--- src/rtl/clkdiv_ratio_ctrl.sv ---
// clkdiv_ratio_ctrl
// Owns the divbyvalue and active-low reset inputs of an odd 50%-duty clock
// divider. Ratio-change requests arrive over a valid/ready handshake, are
// checked for legality (odd, >= 3) and are applied only at a safe point:
// just after a falling edge of the divided clock, with the divider held in
// reset for HOLD_CYCLES clkin cycles. 'locked' reports that the divider is
// running at the committed ratio.
module clkdiv_ratio_ctrl #(
    parameter int WIDTH       = 4,
    parameter int DEFAULT_DIV = 3,
    parameter int HOLD_CYCLES = 2
) (
    input  logic             clkin,
    input  logic             rst,
    input  logic             req_valid,
    input  logic [WIDTH-1:0] req_div,
    output logic             req_ready,
    output logic             req_err,
    input  logic             clkout_fb,
    output logic [WIDTH-1:0] divbyvalue,
    output logic             div_rstn,
    output logic             busy,
    output logic             locked
);

    typedef enum logic [1:0] {
        INIT_HOLD = 2'd0,
        RUN       = 2'd1,
        WAIT_FALL = 2'd2,
        HOLD      = 2'd3
    } state_t;

    // Timeout counter is one bit wider than the ratio bus so it always
    // outlasts one full period of the slowest legal divided clock.
    localparam int              TO_W      = WIDTH + 1;
    localparam logic [TO_W-1:0] TO_ONE    = TO_W'(1);
    localparam logic [TO_W-1:0] TO_MAX    = '1;
    // The counter increments on the edge that leaves WAIT_FALL, so the
    // timeout fires on the edge where it would reach TO_MAX.
    localparam logic [TO_W-1:0] TO_LAST   = TO_MAX - TO_ONE;

    localparam logic [3:0]       HOLD_ONE  = 4'd1;
    localparam logic [3:0]       HOLD_LAST = 4'(HOLD_CYCLES - 1);
    localparam logic [WIDTH-1:0] DEF_DIV   = WIDTH'(DEFAULT_DIV);
    localparam logic [WIDTH-1:0] DIV_ONE   = WIDTH'(1);

    state_t           state;
    state_t           next_state;
    logic [3:0]       hold_cnt;
    logic [TO_W-1:0]  to_cnt;
    logic [WIDTH-1:0] pend_div;
    logic             fb_d0;
    logic             fb_d1;

    logic fall_det;
    logic rise_det;
    logic accept;
    logic req_legal;
    logic req_change;
    logic timeout;

    // Edge detection on the twice-registered divider feedback.
    assign fall_det = fb_d1 & ~fb_d0;
    assign rise_det = ~fb_d1 & fb_d0;

    // Handshake qualification: legal ratios are odd and at least 3.
    assign accept     = req_valid & req_ready;
    assign req_legal  = req_div[0] & (req_div != DIV_ONE);
    assign req_change = accept & req_legal & (req_div != divbyvalue);
    assign timeout    = (to_cnt == TO_LAST);

    // Next-state decode.
    // NOTE: next_state is given its default before the case so every path
    // assigns it and no latch is inferred.
    always_comb begin
        next_state = state;
        unique case (state)
            INIT_HOLD: if (hold_cnt == HOLD_LAST) next_state = RUN;
            RUN:       if (req_change)            next_state = WAIT_FALL;
            WAIT_FALL: if (fall_det || timeout)   next_state = HOLD;
            HOLD:      if (hold_cnt == HOLD_LAST) next_state = RUN;
            default:                              next_state = INIT_HOLD;
        endcase
    end

    // State register, counters and feedback synchroniser.
    // NOTE: all clocked state uses non-blocking assignments so every flop
    // samples pre-edge values regardless of statement order.
    always_ff @(posedge clkin) begin
        if (rst) begin
            state    <= INIT_HOLD;
            hold_cnt <= '0;
            to_cnt   <= '0;
            pend_div <= DEF_DIV;
            fb_d0    <= 1'b0;
            fb_d1    <= 1'b0;
        end else begin
            state <= next_state;
            fb_d0 <= clkout_fb;
            fb_d1 <= fb_d0;

            if (state != next_state) begin
                hold_cnt <= '0;
            end else if (state == INIT_HOLD || state == HOLD) begin
                hold_cnt <= hold_cnt + HOLD_ONE;
            end

            if (state == WAIT_FALL) begin
                to_cnt <= to_cnt + TO_ONE;
            end else begin
                to_cnt <= '0;
            end

            if (req_change) begin
                pend_div <= req_div;
            end
        end
    end

    // Registered outputs, decoded from the next state so they switch on the
    // same edge as the state itself and never glitch.
    always_ff @(posedge clkin) begin
        if (rst) begin
            div_rstn  <= 1'b0;
            req_ready <= 1'b0;
            busy      <= 1'b1;
            req_err   <= 1'b0;
        end else begin
            div_rstn  <= (next_state == RUN) || (next_state == WAIT_FALL);
            req_ready <= (next_state == RUN);
            busy      <= (next_state != RUN);
            req_err   <= accept & ~req_legal;
        end
    end

    // Ratio register: only loaded on entry to HOLD, when the divider goes
    // into reset on the same edge, so it never changes while it is running.
    always_ff @(posedge clkin) begin
        if (rst) begin
            divbyvalue <= DEF_DIV;
        end else if (state == WAIT_FALL && next_state == HOLD) begin
            divbyvalue <= pend_div;
        end
    end

    // Lock flag: cleared whenever the divider is (or is about to be) stopped,
    // set by the first divided-clock rising edge seen while running.
    always_ff @(posedge clkin) begin
        if (rst) begin
            locked <= 1'b0;
        end else if (state != RUN || next_state != RUN) begin
            locked <= 1'b0;
        end else if (rise_det) begin
            locked <= 1'b1;
        end
    end

endmodule
--- config.mk ---
export PLATFORM = asap7
export DESIGN_NAME = clkdiv_ratio_ctrl
export DESIGN_NICKNAME = d
export VERILOG_FILES = /design/src/rtl/clkdiv_ratio_ctrl.sv
export SDC_FILE = /design/constraint.sdc
export NUM_CORES = 1
export LEC_CHECK = 0
export CORE_ASPECT_RATIO = 0.6
export CORE_UTILIZATION = 50
export CORNER = BC
export DETAILED_ROUTE_END_ITERATION = 10
export DONT_BUFFER_PORTS = 1
export GPL_ROUTABILITY_DRIVEN = 0
export PLACE_DENSITY = 0.68
export SLEW_MARGIN = 20
export SYNTH_ARGS = -nofsm -noshare
export SYNTH_HDL_FRONTEND = slang
export SYNTH_SLANG_ARGS = --single-unit
--- constraint.sdc ---
# times in ps, capacitances in fF
create_clock -name clkin -period 370 [get_ports clkin]
set_input_delay 37 -clock clkin [delete_from_list [all_inputs] [get_ports clkin]]
set_output_delay 37 -clock clkin [all_outputs]
set_load 1 [all_outputs]
**After elaboration in Yosys (flattened, before gate mapping)**

Index checks and enable logic that the tools add are counted.

- Flip-flop bits (word level): 26
- Bits of input ports: 8
- Output and inout bits: 9
- Word-level logic and storage cells: 52

- Add/sub/neg operators: 2
- Equality and inequality tests: 13
- Mux-type cells: 4
- Bitwise operators: 11
- Reductions and logical operators: 10

Operator list:

| operator | count |
|---|---|
| 2-bit == test, second input constant | 4 |
| 2-bit OR reduction | 4 |
| 1-bit AND | 7 |
| 2-bit 2-to-1 mux | 3 |
| 2-bit case mux with 3 select lines | 1 |
| 5-bit by 1-bit adder with 5-bit output, second input constant | 1 |
| 5-bit == test, second input constant | 1 |
| 4-bit by 1-bit adder with 4-bit output, second input constant | 1 |
| 2-bit by 1-bit == test with 1-bit output, second input constant | 2 |
| 4-bit by 1-bit == test with 1-bit output, second input constant | 1 |
| 1-bit logical OR | 4 |
| 2-bit by 1-bit inequality test with 1-bit output, second input constant | 2 |
| 4-bit by 1-bit inequality test with 1-bit output, second input constant | 1 |
| 4-bit inequality test | 1 |
| 1-bit inverter | 4 |
| 2-bit logical NOT | 1 |
| 2-bit inequality test | 1 |
| 1-bit logical AND | 1 |

**Logic depth before layout (Yosys ltp)**

Gate-level depths: netlist of run 1.

- Word-level depth: 9
- Mapped depth: 5
- Depth with buffers taken out: 4

**Least setup slack after synthesis of run 1**

Ideal clock, no wire load.

- Path kind: reg2reg
- Start point: register divbyvalue[0]
- End point: register locked
- Data arrival time: 150.7 ps
- Setup slack: 203.9 ps
- Cell stages (with the launch flop): 5
- Buffers on the path: 0
- Period minus slack after synthesis: 166.1 ps
- Path through: DFFHQNx1 XNOR2x1 OR4x2 NAND2x2 AND5x2

- Longest elaborated chain between the ends: 7

Ends and longest elaborated chain:

| item | line | RTL |
|---|---|---|
| start, declared | 20 | `output logic [WIDTH-1:0] divbyvalue,` |
| start signal, assigned | 142 | `divbyvalue <= pend_div;` |
| 4-bit inequality test | 69 | `assign req_change = accept & req_legal & (req_div != divbyvalue);` |
| 1-bit AND | 69 |  |
| 2-bit 2-to-1 mux | 79 | `RUN: if (req_change) next_state = WAIT_FALL;` |
| 2-bit case mux with 3 select lines | 77 | `unique case (state)` |
| 2-bit by 1-bit inequality test with 1-bit output | 151 | `end else if (state != RUN \|\| next_state != RUN) begin` |
| 1-bit logical OR | 151 |  |
| 2-bit OR reduction (no line) | -- |  |
| end signal, assigned | 150 | `locked <= 1'b0;` |
| end signal, assigned | 152 | `locked <= 1'b0;` |
| end signal, assigned | 154 | `locked <= 1'b1;` |
| end, declared | 23 | `output logic locked` |

Every way passes these cells.
A chain may end at the register's enable or synchronous reset.

**Final worst setup path of run 1**

- Start point: register state[1]
- End point: register hold_cnt[3]

- Longest elaborated chain between the ends: 5

Ends and longest elaborated chain:

| item | line | RTL |
|---|---|---|
| start, declared | 47 | `state_t state;` |
| start signal, assigned | 98 | `state <= next_state;` |
| 2-bit == test / 2-bit logical NOT (equally long branches) | 77, 104 |  |
| 2-bit OR reduction (no line) | -- |  |
| 2-bit case mux with 3 select lines | 77 |  |
| 2-bit inequality test | 102 | `if (state != next_state) begin` |
| 2-bit OR reduction (no line) | -- |  |
| end signal, assigned | 105 | `hold_cnt <= hold_cnt + HOLD_ONE;` |
| end, declared | 49 | `logic [3:0] hold_cnt;` |

Parallel ways exist; a longest one is shown, timed or not.

==> results of run 1 <==
## routing by layer
layer  GRT usage (%)  vias up
M4              2.81       12
M7                 0        -
M1                 -      447
M3              8.60       67
M2              14.2      567
M6                 0        0
M5              1.03        0
## final cells by class
class | count | area [sq um]
Tap cell | 34 | 0.991
Clock inverter | 1 | 0.0729
Multi-Input combinational cell | 84 | 9.93
Timing Repair Buffer | 2 | 0.146
Inverter | 19 | 0.875
Fill cell | 170 | 16.1
Sequential cell | 26 | 7.58
Clock buffer | 3 | 0.219
## per-stage QoR
step	setup slack [ps]	hold slack [ps]	util (%)
after floorplan	204	31.7	-
after global placement	188	32.7	53.9
after detailed placement	186	32.8	53.9
after CTS	188	1.35	55.1
after global routing	183	0.546	55.1
final	187	1.55	55.1
## logic make-up (layout without fill, tap and decap cells)
logic type / after synthesis / in the layout / share of synthesized area, %
xor+xnor: 9 / 9 / 8.19
buf+inv: 22 / 25 / 6.32
flops: 26 / 26 / 40.6
simple gates: 46 / 46 / 26.7
compound gates: 29 / 29 / 18.3
## state kept, by name, indices dropped and copies added (netlist names)
register and flops:
req_ready 1, div_rstn 1, state 2, req_err 1
locked 1, pend_div 4, to_cnt 5, hold_cnt 4
divbyvalue 4, fb_d0 1, busy 1, fb_d1 1
## worst paths after layout
check,slack (ps),start,depth (start not counted),end
hold / removal,2,rst,2,busy
setup / recovery,187,state[1],4,hold_cnt[3]
setup reg to reg,187,state[1],4,hold_cnt[3]
hold reg to reg,35,pend_div[0],1,pend_div[0]
## cells in the final DEF, fill, tap and decap left out, types with 2 or more instances in the layout
master	netlist	layout
AND3x1	9	9
NAND2x1	6	6
AND2x2	7	7
AO21x1	8	8
OR3x1	4	4
OA21x2	3	3
INVx1	17	17
XNOR2x1	5	5
OAI21x1	3	3
INVx3	1	2
OR2x2	5	5
OA211x2	6	6
XOR2x2	2	2
AND4x1	4	4
AND5x2	2	2
DFFHQNx1	26	26
BUFx2	1	5
AOI21x1	4	4
OR4x1	2	2
## worst max-delay path, stage by stage (launching register included)
cell and delay [ps]:
DFFHQNx1 67, XOR2x1 36, OR3x1 32, XNOR2x1 11
AND5x2 29
## report_power, final
part	total, W	leakage, nW	switching (W)	internal, W
clock network	0.0000461	0.179	0.0000333	0.0000128
logic	0.0000743	7.98	0.0000367	0.0000376
registers	0.000140	4.07	0.0000119	0.000128
## repair_timing
action,4_1_cts,5_1_grt
hold buffers,2,0
endpoints found under the hold margin,3,0
setup buffers,0,0
==> metrics.cfg, run 1 <==
[outcome]
status = completed

[detailed_routing]
top_layer_used = M5
vias = 1093
finalWirelength_um = 275
avgRoutedWirePerCell_um = 1.63
wl_m4_um = 33
ant_nets = 0
viasPerCell = 6.47
drc = 0
drt_iter0_markers = 21
wl_m3_um = 102
drt-pass1-iter-count = 3
wl_m2_um = 125

[cts]
htree_num_levels = 1
cts_made_buffers = 3
cts_sinks = 26
clock_path_buffers = 2
cts_root_buffer = BUFx2
cts_tree = done
clk_pin_slew_ps = 32
cts.repair.resized = 0
clock_latency_ps = 39

[die]
die_height_um = 6.74
coreArea_sq_um = 35.9
rows = 17
die_area_sq_um = 66.6
start_util_pct = 52.0
boundaryPins = 17
fp.dieW_um = 9.89

[place]
io_buffers = 0
place_area_sq_um = 19.4
dpl.cell_count = 163
hpwl_um = 214

[pwr]
power.total_w = 0.000261
irDropWorstVdd_mv = 2.73
leakage_nw = 12.2
power.density_nw_per_um2 = 13200

[synthesis]
synth_top_area_cell = DFFHQNx1
synthTopCellsByArea = DFFHQNx1 41%, XNOR2x1 4.7%, AND3x1 4.2%, INVx1 4.0%, AO21x1 3.7%
ys.flop_type = DFFHQNx1
syn_area_sq_um = 18.7
yosysTopAreaCellShare_pct = 40.6
ys_ff_latch = 26
yosysWarnings = 1
synth_nets = 140
synth_cells = 132
synthArstFlopShare_pct = 0
yosysUniqueCellTypes = 36
yosys-top-cells-count = 26 x DFFHQNx1, 17 x INVx1, 9 x AND3x1
synth_most_common_cell = DFFHQNx1
ys_seq_area_share_pct = 40.6
syn-mean-instance-area_sq_um = 0.142

[sta]
timing.final.crit_share_pct = 49.4
rsz0062_at_grt = false
fin_setup_tns_ps = 0
fmax_mhz = 5470
setup_viol = 0
period_minus_slack_ps = 183
fin_worst_skew_ps = 4.57
hold_viol = 0
slew_violations = 0
tightest_slew_ps = 68.1
slew_headroom_pct = 78.7

[setup_path]
path_class = register to register
crit_required_ps = 401
path_max_fanout = 10
crit_path_start_kind = register
worstPathArrival_ps = 214
end_kind = register

[global_routing]
grt_max_degree = 21
grt_usage_pct = 5.45
grt_pass1_wl_um = 456
grt_pass1_vias = 1023
grt_overflow = 0

[final_layout]
nets = 144
antenna_cells = 0
drive_gt1_share_pct = 30.4
area_growth_pct = 6.00
layoutNonFillerInstCount = 169
design_area_sq_um = 19.8

[hold_path]
hp-class = primary input to register

[run]
drv_cap = 0

Note: power is estimated with default switching activity, not from simulation.
==> run 2: changes to the inputs <==
- clock period: 370 -> 185 ps (I/O delays scaled with it)
==> metrics.cfg, run 2 (synthesis results as in run 1) <==
[outcome]
status = completed

[die]
boundaryPins = 17
start_util_pct = 52.0
fp.dieW_um = 9.89
rows = 17
die_area_sq_um = 66.6
coreArea_sq_um = 35.9
die_height_um = 6.74

[setup_path]
reg2reg_to = pend_div[3]
crit_required_ps = 215
end_kind = register
timing.rr.start = divbyvalue[0]
rr_worst_depth = 5
reg2reg_slack_ps = 6
path_class = register to register
crit_path_start_kind = register
worstPathArrival_ps = 209
path_max_fanout = 7

[pwr]
power.density_nw_per_um2 = 26000
irDropWorstVdd_mv = 5.65
leakage_nw = 13.2

[place]
hpwl_um = 226
io_buffers = 0

[sta]
setup_viol = 0
fin_setup_tns_ps = 0
slew_headroom_pct = 81.7
fin_worst_skew_ps = 5.01
fmax_mhz = 5590
hold_viol = 0
period_minus_slack_ps = 179
timing.final.crit_share_pct = 96.8
tightest_slew_ps = 58.7
rsz0062_at_grt = false
slew_violations = 0

[cts]
cts_root_buffer = BUFx2
clk_pin_slew_ps = 35
clock_latency_ps = 39
cts_tree = done
clock_path_buffers = 2
htree_num_levels = 1
cts_setup_buffers = 0
cts.repair.resized = 0
cts_sinks = 26
cts_made_buffers = 3

[final_layout]
nets = 159
antenna_cells = 0
regArea_sq_um = 7.58
largest_reg_flops = 5
final_common_cell = DFFHQNx1
utilization_pct = 58.4
fill_cells = 168
drive_gt1_share_pct = 37.3
largest-register = to_cnt
area_growth_pct = 12.2
multi_input_area_sq_um = 9.93
most-common-layout-cells = 26 x DFFHQNx1, 18 x BUFx2, 17 x INVx1

[run]
drv_cap = 0

[detailed_routing]
drc = 0
viasPerCell = 6.61
wl_m2_um = 140
vias = 1216
wl_m3_um = 129
drt-pass1-iter-count = 4
drt_iter0_markers = 18
finalWirelength_um = 316
ant_nets = 0
avgRoutedWirePerCell_um = 1.72
wl_m4_um = 33

[global_routing]
grt_max_degree = 21
grt_pass1_vias = 1095
grt_usage_pct = 6.31
grt_pass1_wl_um = 514
grt_overflow = 0

[hold_path]
hp-class = primary input to register
hold_depth = 3
hp-start = rst
min_to = state[1]

run 2: cell count changes in the layout (fill, tap and decap cells not counted):
cell	change
BUFx2	+13
BUFx3	+2
BUFx4f	+1
INVx3	-1
run 2: critical path, stage by stage (launching register included):
cell,delay [ps]
DFFHQNx1,50
XNOR2x1,19
OR4x2,43
NAND2x2,21
OA211x2,23
BUFx2,13
run 2: per-layer routing:
layer  part of all wire [%]  track usage [%]  vias up
M7                        0                0        -
M4                       10             2.87       14
M3                       41             10.8       69
M6                        0                0        0
M2                       44             15.4      653
M1                        -                -      480
M5                      3.8             1.72        0
run 2: worst max-delay path by stage:
stage / startpoint / to / slack (ps) / depth (start not counted)
2_1_floorplan: divbyvalue[0] / locked / 19 / 4
3_3_place_gp: divbyvalue[0] / locked / 16 / 4
3_5_place_dp: divbyvalue[0] / locked / 15 / 4
4_1_cts: divbyvalue[0] / pend_div[3] / 10 / 5
5_1_grt: divbyvalue[0] / pend_div[3] / 1 / 5
6_report: divbyvalue[0] / pend_div[3] / 6 / 5
run 2: final cells by class:
cell class              instances  area share (%)
multi-input cells              84            47.3
flip-flops and latches         26            36.1
repair buffers                 17            6.05
well taps                      34            4.73
inverters                      19            4.17
clock buffers                   4            1.60
run 2: power breakdown:
| part | internal (W) | switching, W | leakage (nW) |
|---|---|---|---|
| Clock | 0.0000352 | 0.0000648 | 0.217 |
| Sequential | 0.000257 | 0.0000194 | 4.07 |
| Combinational | 0.0000844 | 0.0000844 | 8.89 |
run 2: through the flow:
| step | hold WS [ps] | worst slack, ps | cell area (sq um) | std cells | power [W] |
|---|---|---|---|---|---|
| detailed placement | 14.5 | 14.5 | 19.6 | 165 | 0.000444 |
| global placement | 14.3 | 15.7 | 19.6 | 165 | 0.000443 |
| finish | 0.711 | 6.00 | 21.0 | 184 | 0.000545 |
| CTS | 0.107 | 9.85 | 20.8 | 182 | 0.000545 |
| floorplan | 13.2 | 18.9 | 18.7 | 132 | 0.000426 |
| global route | 0.429 | 1.25 | 21.0 | 184 | 0.000560 |
run 2: timing repair:
item                                   4_1_cts  5_1_grt
setup endpoints to repair                    0        0
endpoints found under the hold margin       10        2
hold buffers                                13        2
